--- src/rtl/sum_capture_fifo_if.sv ---
// Sample/readout bundle between the sum capture FIFO and its producer/consumer.
interface sum_capture_fifo_if #(
    parameter int DATA_W = 4,
    parameter int DEPTH  = 4
);
    localparam int LVL_W = $clog2(DEPTH + 1);

    logic              load_w;
    logic [DATA_W-1:0] q_in;
    logic              rd_ready;
    logic              rd_valid;
    logic [3:0]        rd_tens;
    logic [3:0]        rd_ones;
    logic [LVL_W-1:0]  level;
    logic              overflow;
    logic              settled;

    modport master (
        output load_w, q_in, rd_ready,
        input  rd_valid, rd_tens, rd_ones, level, overflow, settled
    );

    modport slave (
        input  load_w, q_in, rd_ready,
        output rd_valid, rd_tens, rd_ones, level, overflow, settled
    );
endinterface

--- src/rtl/sum_capture_fifo.sv ---
// Captures upstream sums into a FWFT FIFO, presents the head as BCD digits,
// and flags when the sampled sum has stopped changing.
//
// state   | meaning
// S_IDLE  | no sample accepted since reset
// S_TRACK | counting consecutive identical accepted samples
// S_DONE  | sum declared settled; terminal until reset
module sum_capture_fifo #(
    parameter int DATA_W     = 4,
    parameter int DEPTH      = 4,
    parameter int STABLE_CNT = 3
) (
    input  logic                clk,
    input  logic                reset,
    sum_capture_fifo_if.slave   bus
);
    localparam int AW    = $clog2(DEPTH);
    localparam int LVL_W = $clog2(DEPTH + 1);
    localparam int CNT_W = $clog2(STABLE_CNT + 1);

    typedef enum logic [1:0] {
        S_IDLE  = 2'd0,
        S_TRACK = 2'd1,
        S_DONE  = 2'd2
    } state_t;

    logic [DATA_W-1:0] mem [DEPTH];
    logic [AW-1:0]     head_ptr;
    logic [AW-1:0]     tail_ptr;
    logic [LVL_W-1:0]  level_r;
    logic              overflow_r;
    logic              empty;
    logic              full;
    logic              pop;
    logic              push;
    logic [DATA_W-1:0] head_val;

    state_t            state, state_nx;
    logic [DATA_W-1:0] last_r, last_nx;
    logic [CNT_W-1:0]  cnt_r, cnt_nx;

    assign empty = (level_r == '0);
    assign full  = (level_r == LVL_W'(DEPTH));
    assign pop   = !empty && bus.rd_ready;
    // A full FIFO still accepts a sample when the head leaves on the same edge.
    assign push  = bus.load_w && (!full || pop);

    always_ff @(posedge clk) begin
        if (push)
            mem[tail_ptr] <= bus.q_in;
    end

    always_ff @(posedge clk) begin
        if (reset) begin
            head_ptr   <= '0;
            tail_ptr   <= '0;
            level_r    <= '0;
            overflow_r <= 1'b0;
        end else begin
            if (push)
                tail_ptr <= tail_ptr + AW'(1);
            if (pop)
                head_ptr <= head_ptr + AW'(1);
            if (push && !pop)
                level_r <= level_r + LVL_W'(1);
            else if (pop && !push)
                level_r <= level_r - LVL_W'(1);
            if (bus.load_w && !push)
                overflow_r <= 1'b1;
        end
    end

    assign head_val = mem[head_ptr];

    always_comb begin
        bus.rd_tens = 4'd0;
        bus.rd_ones = 4'd0;
        if (!empty) begin
            if (head_val >= DATA_W'(10)) begin
                bus.rd_tens = 4'd1;
                bus.rd_ones = 4'(head_val - DATA_W'(10));
            end else begin
                bus.rd_ones = 4'(head_val);
            end
        end
    end

    assign bus.rd_valid = !empty;
    assign bus.level    = level_r;
    assign bus.overflow = overflow_r;
    assign bus.settled  = (state == S_DONE);

    always_ff @(posedge clk) begin
        if (reset) begin
            state  <= S_IDLE;
            last_r <= '0;
            cnt_r  <= '0;
        end else begin
            state  <= state_nx;
            last_r <= last_nx;
            cnt_r  <= cnt_nx;
        end
    end

    // Only accepted pushes advance the run tracker; dropped samples are invisible here.
    always_comb begin
        state_nx = state;
        last_nx  = last_r;
        cnt_nx   = cnt_r;
        case (state)
            S_IDLE: begin
                if (push) begin
                    last_nx  = bus.q_in;
                    cnt_nx   = CNT_W'(1);
                    state_nx = (STABLE_CNT == 1) ? S_DONE : S_TRACK;
                end
            end
            S_TRACK: begin
                if (push) begin
                    if (bus.q_in == last_r) begin
                        cnt_nx = cnt_r + CNT_W'(1);
                        if (cnt_r + CNT_W'(1) == CNT_W'(STABLE_CNT))
                            state_nx = S_DONE;
                    end else begin
                        last_nx = bus.q_in;
                        cnt_nx  = CNT_W'(1);
                    end
                end
            end
            S_DONE: begin
                state_nx = S_DONE;
            end
            default: begin
                state_nx = S_IDLE;
            end
        endcase
    end
endmodule

--- src/flat_wrapper.sv ---
// flat-port wrapper written by rule: the top's interface ports become plain ports
module sum_capture_fifo_flat 
#(
    parameter int DATA_W     = 4,
    parameter int DEPTH      = 4,
    parameter int STABLE_CNT = 3
)
  (clk, reset, bus_load_w, bus_q_in, bus_rd_ready, bus_rd_valid, bus_rd_tens, bus_rd_ones, bus_level, bus_overflow, bus_settled);
  sum_capture_fifo_if #(.DATA_W(DATA_W), .DEPTH(DEPTH)) bus_i ();
  input  logic clk;
  input  logic reset;
  input wire logic [$bits(bus_i.load_w)-1:0] bus_load_w;
  input wire logic [$bits(bus_i.q_in)-1:0] bus_q_in;
  input wire logic [$bits(bus_i.rd_ready)-1:0] bus_rd_ready;
  output wire logic [$bits(bus_i.rd_valid)-1:0] bus_rd_valid;
  output wire logic [$bits(bus_i.rd_tens)-1:0] bus_rd_tens;
  output wire logic [$bits(bus_i.rd_ones)-1:0] bus_rd_ones;
  output wire logic [$bits(bus_i.level)-1:0] bus_level;
  output wire logic [$bits(bus_i.overflow)-1:0] bus_overflow;
  output wire logic [$bits(bus_i.settled)-1:0] bus_settled;
  assign bus_i.load_w = bus_load_w;
  assign bus_i.q_in = bus_q_in;
  assign bus_i.rd_ready = bus_rd_ready;
  assign bus_rd_valid = bus_i.rd_valid;
  assign bus_rd_tens = bus_i.rd_tens;
  assign bus_rd_ones = bus_i.rd_ones;
  assign bus_level = bus_i.level;
  assign bus_overflow = bus_i.overflow;
  assign bus_settled = bus_i.settled;
  sum_capture_fifo #(.DATA_W(DATA_W), .DEPTH(DEPTH), .STABLE_CNT(STABLE_CNT)) u_core (.clk(clk), .reset(reset), .bus(bus_i));
endmodule
--- config.mk ---
export PLATFORM = ihp-sg13g2
export DESIGN_NAME = sum_capture_fifo_flat
export DESIGN_NICKNAME = d
export VERILOG_FILES = /design/src/rtl/sum_capture_fifo_if.sv /design/src/rtl/sum_capture_fifo.sv /design/src/flat_wrapper.sv
export SDC_FILE = /design/constraint.sdc
export NUM_CORES = 1
export LEC_CHECK = 0
export BUFFER_PORTS_ARGS = -buffer_cell sg13g2_buf_2
export CORE_MARGIN = 30
export CORE_UTILIZATION = 50
export DETAILED_ROUTE_END_ITERATION = 16
export PLACE_DENSITY_LB_ADDON = 0.12
export SLEW_MARGIN = 20
export SYNTH_ARGS = -nofsm -noshare
export SYNTH_HDL_FRONTEND = slang
export SYNTH_SLANG_ARGS = --single-unit
--- constraint.sdc ---
create_clock -name clk -period 1 [get_ports clk]
set_clock_uncertainty 0.15 [all_clocks]
set_input_delay 0.1 -clock clk [delete_from_list [all_inputs] [get_ports clk]]
set_output_delay 0.1 -clock clk [all_outputs]
set_load 0.02 [all_outputs]
Word-level counts from Yosys, hierarchy flattened
Memories as Yosys holds them, arrays and structs flattened. A register that Yosys moved wholly into a read port is not among the register bits.
Cells that the tools add are included.

operators by class
  add/subtract/negate cells = 6
  $lt $le $gt $ge = 1
  equal/unequal tests = 10
  muxes and demuxes = 22
  reductions and logical operators = 17

operators by type and width
  cell                   number
  $mux W4                6
  $mux W2                8
  $ne A2 B1 Y1 const B   4
  $pmux W4 S2            1
  $reduce_and A4 Y1      2
  $add A2 B1 Y2 const B  3
  $mux W3                2
  $pmux W2 S3            1
  $logic_and A1 B1 Y1    5
  $eq A2 B2 Y1 const B   2
  $eq A4 B4 Y1           1
  $ge A4 B4 Y1 const B   1
  $logic_not A1 Y1       4
  $pmux W2 S2            1
  $reduce_bool A2 Y1     2
  $sub A4 B4 Y4 const B  1
  $add A3 B1 Y3 const B  1
  $eq A3 B3 Y1 const B   1
  $logic_not A3 Y1       1
  $mux W1                3
  $reduce_and A3 Y1      1
  $sub A3 B1 Y3 const B  1
  $eq A2 B1 Y1 const B   1
  $logic_not A2 Y1       1
  2 further kinds        2

word-level totals
  flip-flop bits (word level) = 16
  bits in writable memories = 16
  bits of input ports = 8
  output and inout bits = 14
  logic and storage cells = 64
  memories = 1

memories
  memory      words  bits a word  read ports  clocked after Yosys merged registers in  write ports  RTL line                source
  u_core.mem  4      4            1           1                                        1            sum_capture_fifo.sv:27  logic [DATA_W-1:0] mem [DEPTH];

Depth between registers and ports, before layout
Gate-level depths: netlist of run 1.

  depth in word-level cells = 9
  depth in mapped cells = 6
  depth with buffers taken out = 4

Worst setup path before layout of run 1
OpenSTA, ideal clock, no wires.

  path type = register -> register
  start = register u_core.level_r[2] (netlist: u_core.bus.level[2])
  end = memory u_core.mem[1][0]
  setup time = 0.122 ns
  data arrival time = 0.895 ns
  slack = -0.166 ns
  cell stages (with the launch flop) = 6
  path buffers = 1
  period minus slack after synthesis = 1.166 ns
  cell sequence = dfrbpq_1 nor2b_2 a21oi_2 nand3_1 buf_2 mux2_1

between the ends
  longest elaborated chain between the ends = 7
  elaborated cells on any way between the ends = 9

ends and longest elaborated chain
  item                             RTL line                source
  from (decl)                      sum_capture_fifo.sv:30  logic [LVL_W-1:0] level_r;
  from (signal assigned)           sum_capture_fifo.sv:65  level_r <= level_r + LVL_W'(1);
  from (signal assigned)           sum_capture_fifo.sv:67  level_r <= level_r - LVL_W'(1);
  $logic_not A3 Y1                 sum_capture_fifo.sv:42  assign empty = (level_r == '0);
  $logic_not A1 Y1                 sum_capture_fifo.sv:44  assign pop = !empty && bus.rd_ready;
  $logic_and A1 B1 Y1              sum_capture_fifo.sv:44
  $logic_or A1 B1 Y1 *             sum_capture_fifo.sv:46  assign push = bus.load_w && (!full || pop);
  $logic_and A1 B1 Y1 *            sum_capture_fifo.sv:46
  $mux W1 *                        sum_capture_fifo.sv:49  if (push)
  $mux W1 (implied by the code) *  sum_capture_fifo.sv:50  mem[tail_ptr] <= bus.q_in;
  to (decl)                        sum_capture_fifo.sv:27

Every way passes the cells marked *; elsewhere a longest branch is shown, timed or not.

==> impl_metrics.tcl, run 1 <==
set metrics [dict create \
    max_cap_viol_count 0 \
    rr_worst_depth 7 \
    cts.clk_slew.worst_paths_ns 0.04 \
    synth_top_area_cell "dfrbpq_1" \
    final_hold_viol_count 0 \
    status "finished, violations left" \
    yosys_warnings 1 \
    timing.critical_path.from_type "flip-flop" \
    final_critical_path_setup_slack_ns -0.356 \
    globalplace.congestion 0.493 \
    min_path_cells 5 \
    final_min_period_over_clock_period_pct 136 \
    setup.worst_path.class "flip-flop to primary output" \
    drive_gt1_share_pct 27.9 \
    place.port_buffers 18 \
    height_of_the_chip_um 139 \
    drv_fanout 0 \
    overflow 0 \
    route.detailed.drc 0 \
    hold-worst-slack_ns 0.0615 \
    grt_setup_unrepaired "yes" \
    fmax_achieved_ghz 0.737 \
    synthMostInstantiatedCell "dfrbpq_1" \
    failing_checks "negative setup slack" \
    n_fill_cell 252 \
    grt_pass1_vias 1503 \
    critical_path.max_fanout 4 \
    hold-path-endpoint "u_core.cnt_r[1]" \
    clk_root_buffer_cell "buf_4" \
    die_area_um2 19400 \
    detail_route.wirelength_um 6670 \
    drt_iter0_markers 154 \
    n_antenna_cell 0 \
    finish.cell_count_without_fillers 276 \
    boundaryPins 22 \
    r2r_setup_slack_ns -0.14 \
    worst_voltage_drop_across_the_vdd_grid_mv 4.10 \
    worstPathArrival_ns 1.11 \
    worstSkewPairLatency_ns 0.22 \
    slew_viol_final 0 \
    setup_violations 35 \
    launch_point_of_the_worst_hold_path "bus_load_w" \
    mappedNetlistArea_um2 3160 \
    synth-main-ff-cell "dfrbpq_1" \
    synth_sequential_area_ratio_pct 52.8 \
    initial_antenna_violation_count 0 \
    r2r_start "u_core.bus.level[0]" \
    p_leak_nw 134 \
    tap-cell-count 0 \
    cts_num_sinks 34 \
    timing.critical_path.required_ns 0.75 \
    clk_path_buf_depth 2 \
    setup.worst_path.end_class "primary output" \
    power.density_cell_area_nw_per_um2 787 \
    timing.hold.worst.class "input port to flip-flop" \
    final.min_clock_period_ns 1.36 \
    synthCells 160 \
    dp_hpwl_um 4580 \
    totalNegativeSetupSlack_ns -4.76 \
    ant_nets 0 \
    timing.max_slew.rel_slack_pct 91.9 \
    area.growth.synth_to_final_pct 39.3 \
    cts-buffers-inserted 9 \
    tightest_slew_ns 0.203 \
    placed_cells_incl_taps 240 \
    drt_pass1_iterations 4 \
    row_count 20 \
    synth_area_per_cell_um2 19.7 \
    synth_area_leaders "dfrbpq_1 (53%), mux2_1 (10%), mux4_1 (4.8%)" \
    grt_first_pass_wirelength_um 9580 \
    yosys_register_bits 34 \
    wl_per_cell_um 24.2 \
    cts_max_level 3 \
    route.detailed.vias_per_inst 5.56 \
    design.core.area_um2 5990 \
    netlist_top_cells_count "dfrbpq_1 (34), mux2_1 (18), a21oi_1 (13)" \
    via_count 1534 \
    net_count_reported_at_finish 280 \
    area.sequential_um2 1670 \
    global_route.usage.total_pct 4.41 \
    critical_path.reg2reg.endpoint "u_core.mem[1][0]" \
    area_of_combinational_cells_with_multiple_inputs_um2 1470 \
    initial_utilization_pct 52.7 \
    grt_max_degree 9 \
    netlist-cell-type-count 33 \
    die_x_um 139 \
    synth_largest_type_area_fraction_pct 52.8 \
    cts_tree "done" \
]
## layout by cell type (no fill, tap or decap), types with 4 or more instances in the layout
master,Yosys,layout
a21oi_1,13,5
a21oi_2,1,9
and2_1,5,4
buf_1,6,39
buf_2,2,23
buf_4,0,11
buf_8,1,9
dfrbpq_1,34,29
dfrbpq_2,0,5
inv_1,5,11
mux2_1,18,18
mux4_1,4,4
nand2_1,10,4
nand2_2,0,6
nand2b_1,5,5
nand3_1,5,5
nor2_1,11,10
nor2b_1,6,5
nor3_2,3,4
tiehi,1,34
xor2_1,6,6
## cell type report
cell class / instances / share of cell area [%]
clock buffer: 9 / 2.97
sequential: 34 / 38.1
inverter: 5 / 0.619
multi-input combinational: 110 / 33.4
clock inverter: 6 / 0.743
timing repair buffer: 75 / 18.1
tie: 37 / 6.11
## how the worst max path moves through the flow
| stage | start | slack (ns) | to | depth (start not counted) |
|---|---|---|---|---|
| 2_1_floorplan | u_core.bus.level[1] | -0.09 | u_core.mem[3][0] | 5 |
| 3_3_place_gp | flip-flop | -0.12 | bus_rd_ones[2] | 5 |
| 3_5_place_dp | flip-flop | -0.17 | bus_rd_ones[1] | 5 |
| 4_1_cts | flip-flop | -0.36 | bus_rd_ones[1] | 5 |
| 5_1_grt | flip-flop | -0.44 | bus_rd_ones[1] | 5 |
| 6_report | flip-flop | -0.36 | bus_rd_ones[2] | 5 |
## per-stage QoR
step / util [%] / setup slack [ns] / power [mW] / cell area (um^2)
after CTS: 70.5 / -0.360 / 3.43 / 4220
after global routing: 73.5 / -0.440 / 3.59 / 4400
after floorplan: - / -0.0895 / 2.55 / 3460
final: 73.5 / -0.356 / 3.46 / 4400
after detailed placement: 63.0 / -0.170 / 2.70 / 3770
after global placement: 63.0 / -0.116 / 2.68 / 3770
## state kept, by name, summed over array words and instances, names as in the netlist, named ones only
register,count
u_core.last_r,4
u_core.tail_ptr,2
u_core.cnt_r,2
u_core.mem,16
u_core.state,2
u_core.head_ptr,2
u_core.bus.overflow,1
u_core.bus.level,3
## power by group
| group | switching [mW] | total [mW] | internal, mW |
|---|---|---|---|
| clock | 0.336 | 0.683 | 0.348 |
| combinational | 0.231 | 0.549 | 0.318 |
| sequential | 0.0978 | 2.23 | 2.13 |
| total | 0.664 | 3.46 | 2.80 |
## per-layer routing
metal   track usage, %  vias to the layer above  routed length (um)
Metal1               -                      775                   -
Metal2            11.6                      685                3600
Metal3            6.29                       72                2490
Metal4           0.372                        2                 571
Metal5               0                        -                   7
## critical path, stage by stage (launching register included)
cell and delay (ns):
dfrbpq_2 0.25, mux4_1 0.28, buf_1 0.10, nand2b_1 0.08, and3_1 0.09, buf_2 0.10
## cells by family after synthesis
logic type / Yosys count / synth area share [%]
compound gates: 21 / 6.61
xor+xnor: 8 / 3.68
buf+inv: 14 / 3.56
flops: 34 / 52.8
mux: 22 / 15.2
other cells: 2 / 0.460
simple gates: 59 / 17.8
## timing repair
action | 4_1_cts | 5_1_grt
setup buffers | 12 | 10
setup endpoints to repair | 40 | 42
pin swaps | 17 | 18
hold buffers | 1 | 0
endpoints found under the hold margin | 3 | 0
resized for setup | 27 | 19
No activity file was read; power rests on OpenSTA's default activity.
==> run 2: changes to the inputs <==
--- a/config.mk
+++ b/config.mk
@@ -10,6 +10,7 @@
 export CORE_UTILIZATION = 50
 export DETAILED_ROUTE_END_ITERATION = 16
 export PLACE_DENSITY_LB_ADDON = 0.12
+export SKIP_CTS_REPAIR_TIMING = 1
 export SLEW_MARGIN = 20
 export SYNTH_ARGS = -nofsm -noshare
 export SYNTH_HDL_FRONTEND = slang
==> run 2 against run 1 <==
Compared with the run above: the run still ends with negative setup slack unresolved; wire length fell by 4.2%; critical path depth did not move; first-iteration DRC count fell by 26%; utilization is 0.70 points lower; clock-buffer cell count is the same; global-route usage decreased by 0.23 points; sequential share of layout area increased by 0.41 points; via count is 4.0% lower; combinational power rose by 0.7%; sequential cell count is the same; fmax rose by 0.55%; die area unchanged; critical path type unchanged; critical endpoint is now bus_rd_ones[1].
==> impl_metrics.tcl, run 2 (synthesis gave the netlist of run 1 again) <==
set metrics [dict create \
    tap-cell-count 0 \
    die_x_um 139 \
    height_of_the_chip_um 139 \
    detail_route.wirelength_um 6380 \
    setup.worst_path.class "flip-flop to primary output" \
    p_int_mw 2.80 \
    final_hold_viol_count 0 \
    clk_root_buffer_cell "buf_4" \
    initial_antenna_violation_count 0 \
    placedInstanceArea_um2 3770 \
    failing_checks "negative setup slack" \
    cts-buffers-inserted 9 \
    timing.critical_path.required_ns 0.75 \
    hold-worst-slack_ns 0.0162 \
    boundaryPins 22 \
    critical_path.max_fanout 4 \
    grt_pass1_vias 1429 \
    drv_fanout 0 \
    finish.cell_count_without_fillers 275 \
    fmax_achieved_ghz 0.741 \
    global_route.usage.total_pct 4.18 \
    tightest_slew_ns 0.201 \
    cts_num_sinks 34 \
    ant_nets 0 \
    drt_pass1_iterations 4 \
    net_count_reported_at_finish 279 \
    route.detailed.drc 0 \
    drt_iter0_markers 114 \
    wl_per_cell_um 23.2 \
    power_switching_share_pct 19.0 \
    overflow 0 \
    switching_power_mw 0.656 \
    power_frac_clock_pct 19.7 \
    dpl_worst_slack_ns -0.170 \
    max_cap_viol_count 0 \
    final_critical_path_setup_slack_ns -0.349 \
    place.port_buffers 18 \
    cts_max_level 3 \
    grt_max_degree 9 \
    cts_tree "done" \
    worstPathArrival_ns 1.10 \
    setup.worst_path.end_class "primary output" \
    timing.critical_path.from_type "flip-flop" \
    worstSkewPairLatency_ns 0.22 \
    max_flop_register "u_core.mem" \
    design.core.area_um2 5990 \
    most_frequent_cells_in_the_layout "tiehi (34), buf_1 (34), dfrbpq_1 (28), buf_2 (28), mux2_1 (18)" \
    timing.max_slew.rel_slack_pct 92.0 \
    number_of_flip_flops_under_the_largest_register_name 16 \
    p_leak_nw 134 \
    area.growth.synth_to_final_pct 38.0 \
    grt_first_pass_wirelength_um 9050 \
    die_area_um2 19400 \
    stdcell_area_um2 4360 \
    row_count 20 \
    final_min_period_over_clock_period_pct 135 \
    route.detailed.vias_per_inst 5.35 \
    clk_path_buf_depth 2 \
    power.share.sequential_pct 64.3 \
    globalplace.congestion 0.493 \
    status "finished, violations left" \
    dp_hpwl_um 4580 \
    worst_voltage_drop_across_the_vdd_grid_mv 4.43 \
    initial_utilization_pct 52.7 \
    timing.hold.worst.class "input port to flip-flop" \
    drive_gt1_share_pct 29.5 \
    pwr-share-comb_pct 16.0 \
    via_count 1472 \
    grt_setup_unrepaired "yes" \
    setup_violations 38 \
    placed_cells_incl_taps 240 \
    design_power_total_mw 3.46 \
    final.min_clock_period_ns 1.35 \
    power.density_cell_area_nw_per_um2 794 \
    totalNegativeSetupSlack_ns -4.50 \
    cts.clk_slew.worst_paths_ns 0.04 \
    slew_viol_final 0 \
    postLayoutCoreUtil_pct 72.8 \
    n_antenna_cell 0 \
]
[run 2: cell types whose count changed in the layout (fill, tap and decap cells not counted), moves of 2 or more]
| cell | change |
|---|---|
| buf_1 | -5 |
| buf_2 | +5 |
| a21oi_2 | -2 |
| a21oi_1 | +2 |
[run 2: final cells by class]
cell class | instances | area [um^2]
inverters | 5 | 27.2
repair buffers | 74 | 758
flip-flops and latches | 34 | 1680
fillers | 260 | 1630
tie cells | 37 | 269
clock buffers | 9 | 131
multi-input cells | 110 | 1460
clock inverters | 6 | 32.7
[run 2: final timing paths]
check / startpoint / end / slack (ns) / depth (start not counted)
min reg2reg: u_core.last_r[2] / u_core.last_r[2] / 0.17 / 2
min: reset / u_core.last_r[2] / 0.02 / 3
max: flip-flop / bus_rd_ones[1] / -0.35 / 5
max reg2reg: u_core.bus.level[1] / u_core.mem[2][3] / -0.16 / 6
[run 2: critical path, cell delays in order (launching register included)]
cell,delay (ns)
dfrbpq_2,0.24
mux4_1,0.27
nor2b_1,0.09
mux2_1,0.11
and2_2,0.09
buf_8,0.08
[run 2: per-layer routing]
metal / routed length [um] / track usage [%]
Metal5: 0 / 0
Metal2: 3690 / 11.0
Metal4: 179 / 0.186
Metal3: 2510 / 6.14
[run 2: power by group through the flow]
stage	clock network, mW	logic [mW]	registers (mW)
2_1_floorplan	0	0.344	2.21
3_3_place_gp	0	0.436	2.25
3_5_place_dp	0	0.457	2.24
4_1_cts	0.692	0.465	2.23
5_1_grt	0.746	0.593	2.24
6_report	0.681	0.553	2.23
==> run 3: changes to the inputs <==
--- a/config.mk
+++ b/config.mk
@@ -7,7 +7,7 @@
 export LEC_CHECK = 0
 export BUFFER_PORTS_ARGS = -buffer_cell sg13g2_buf_2
 export CORE_MARGIN = 30
-export CORE_UTILIZATION = 50
+export CORE_UTILIZATION = 52
 export DETAILED_ROUTE_END_ITERATION = 16
 export PLACE_DENSITY_LB_ADDON = 0.12
 export SKIP_CTS_REPAIR_TIMING = 1
==> run 3 against run 2 <==
Compared with the run above: register-to-register slack better by 0.02 ns; first-iteration DRC count fell by 65%; critical path type unchanged; sequential share of layout area is essentially flat; critical endpoint unchanged; the run still ends with negative setup slack unresolved; hold slack improved by 0.035 ns.
==> impl_metrics.tcl, run 3 (synthesis gave the netlist of run 1 again) <==
set metrics [dict create \
    placed_cells_incl_taps 238 \
    area.growth.synth_to_final_pct 38.0 \
    route.detailed.vias_per_inst 5.34 \
    fmax_achieved_ghz 0.735 \
    grt_first_pass_wirelength_um 8410 \
    grt_setup_unrepaired "yes" \
    clk_root_buffer_cell "buf_4" \
    setup_violations 39 \
    final_critical_path_setup_slack_ns -0.361 \
    status "finished, violations left" \
    boundaryPins 22 \
    final.min_clock_period_ns 1.36 \
    timing.max_slew.rel_slack_pct 91.2 \
    timing.critical_path.required_ns 0.75 \
    power_frac_clock_pct 20.1 \
    tightest_slew_ns 0.219 \
    clk_path_buf_depth 2 \
    grt_max_degree 9 \
    initial_antenna_violation_count 0 \
    n_fill_cell 264 \
    cts_max_level 3 \
    globalplace.congestion 0.482 \
    r2r_setup_slack_ns -0.14 \
    worst_voltage_drop_across_the_vdd_grid_mv 6.04 \
    via_count 1446 \
    power_switching_share_pct 18.9 \
    crit_path_cell_trace "mux4_1, nor2b_1, mux2_1, and2_2, buf_8" \
    failing_checks "negative setup slack" \
    setup.worst_path.end_class "primary output" \
    die_x_um 138 \
    switching_power_mw 0.655 \
    power.share.sequential_pct 64.1 \
    p_int_mw 2.81 \
    overflow 0 \
    drt_pass1_iterations 4 \
    drv_fanout 0 \
    die_area_um2 19000 \
    height_of_the_chip_um 138 \
    ant_nets 0 \
    hold-worst-slack_ns 0.0510 \
    dp_hpwl_um 4440 \
    row_count 20 \
    global_route.usage.total_pct 4.01 \
    timing.critical_path.from_type "flip-flop" \
    area_of_combinational_cells_with_multiple_inputs_um2 1460 \
    initial_utilization_pct 54.0 \
    p_leak_nw 121 \
    max_flop_register "u_core.mem" \
    cts_num_sinks 34 \
    place.port_buffers 18 \
    most_frequent_cells_in_the_layout "tiehi (34), buf_1 (33), dfrbpq_1 (28)" \
    design.core.area_um2 5840 \
    pwr-share-comb_pct 15.8 \
    wl_per_cell_um 22.9 \
    final_hold_viol_count 0 \
    cts_tree "done" \
    detail_route.wirelength_um 6200 \
    tap-cell-count 0 \
    net_count_reported_at_finish 274 \
    worstPathArrival_ns 1.11 \
    n_antenna_cell 0 \
    layout_commonest_cell "tiehi" \
    cp_num_cells 5 \
    slew_viol_final 0 \
    final_min_period_over_clock_period_pct 136 \
    crit_slowest_cell "mux4_1" \
    route.detailed.drc 0 \
    power.density_cell_area_nw_per_um2 796 \
    cts.clk_slew.worst_paths_ns 0.04 \
    drive_gt1_share_pct 28.0 \
    setup.worst_path.class "flip-flop to primary output" \
    timing.hold.worst.class "input port to flip-flop" \
    min_path_cells 4 \
    area.sequential_um2 1680 \
    worstSkewPairLatency_ns 0.23 \
    max_cap_viol_count 0 \
    worstPathBufferInverterCount 1 \
    cts-buffers-inserted 9 \
    finish.cell_count_without_fillers 271 \
    number_of_flip_flops_under_the_largest_register_name 16 \
    critical_path.top_delay_family "multiplexers" \
    critical_path.max_fanout 4 \
    grt_pass1_vias 1334 \
    slowest_delay_ns 0.28 \
    drt_iter0_markers 40 \
    rr_worst_depth 6 \
]
-- run 3: changes by cell type in the layout (fill, tap and decap cells not counted) --
| cell | before | now |
|---|---|---|
| a21oi_1 | 7 | 6 |
| nor2_2 | 2 | 3 |
| nand2_2 | 7 | 5 |
| nor3_1 | 0 | 1 |
| dlygate4sd3_1 | 1 | 2 |
| nand2_1 | 3 | 5 |
| a21oi_2 | 7 | 8 |
| nor3_2 | 4 | 3 |
| buf_1 | 34 | 33 |
| buf_8 | 9 | 11 |
| nor2_1 | 10 | 9 |
| buf_4 | 11 | 12 |
| buf_2 | 28 | 21 |
-- run 3: tightest hold or removal path: cells and delay by family --
| family | cells | cell delay, ns |
|---|---|---|
| AOI/OAI and AO/OA | 1 | 0.05 |
| buffers and inverters | 2 | 0.17 |
| and+or+nand+nor | 1 | 0.06 |
-- run 3: cell type report --
type | instances | area share, %
Inverter | 5 | 0.624
Clock inverter | 6 | 0.749
Tie cell | 37 | 6.16
Timing Repair Buffer | 69 | 17.4
Sequential cell | 34 | 38.5
Clock buffer | 10 | 3.16
Multi-Input combinational cell | 110 | 33.4
-- run 3: final timing paths --
path,start,endpoint
worst min-delay path,bus_q_in[0],u_core.last_r[0]
worst min register to register,u_core.bus.overflow,u_core.bus.overflow
worst max register to register,u_core.bus.level[2],u_core.mem[1][2]
worst max-delay path,flip-flop,bus_rd_ones[1]
-- run 3: per-stage QoR --
stage	TNS [ns]	setup WS, ns	cell area (um^2)	utilization, %	power [mW]
after CTS	-3.91	-0.413	3970	68.0	3.39
final	-4.30	-0.361	4360	74.6	3.47
after global routing	-5.95	-0.424	4360	74.6	3.60
after detailed placement	-1.98	-0.167	3800	65.1	2.70
after floorplan	-1.40	-0.0895	3460	-	2.55
after global placement	-1.24	-0.129	3800	65.1	2.68
-- run 3: power by group through the flow --
stage / combinational [mW] / sequential, mW / clock [mW]
after floorplan: 0.344 / 2.21 / 0
final: 0.547 / 2.22 / 0.699
after global placement: 0.436 / 2.24 / 0
after global routing: 0.586 / 2.24 / 0.777
after CTS: 0.460 / 2.22 / 0.711
after detailed placement: 0.457 / 2.25 / 0
-- run 3: routing by layer --
layer	wire length, um	share of wire [%]	GRT usage [%]
Metal2	3530	57	10.4
Metal3	2440	39	6.13
Metal4	232	3.7	0
Metal5	0	0	0
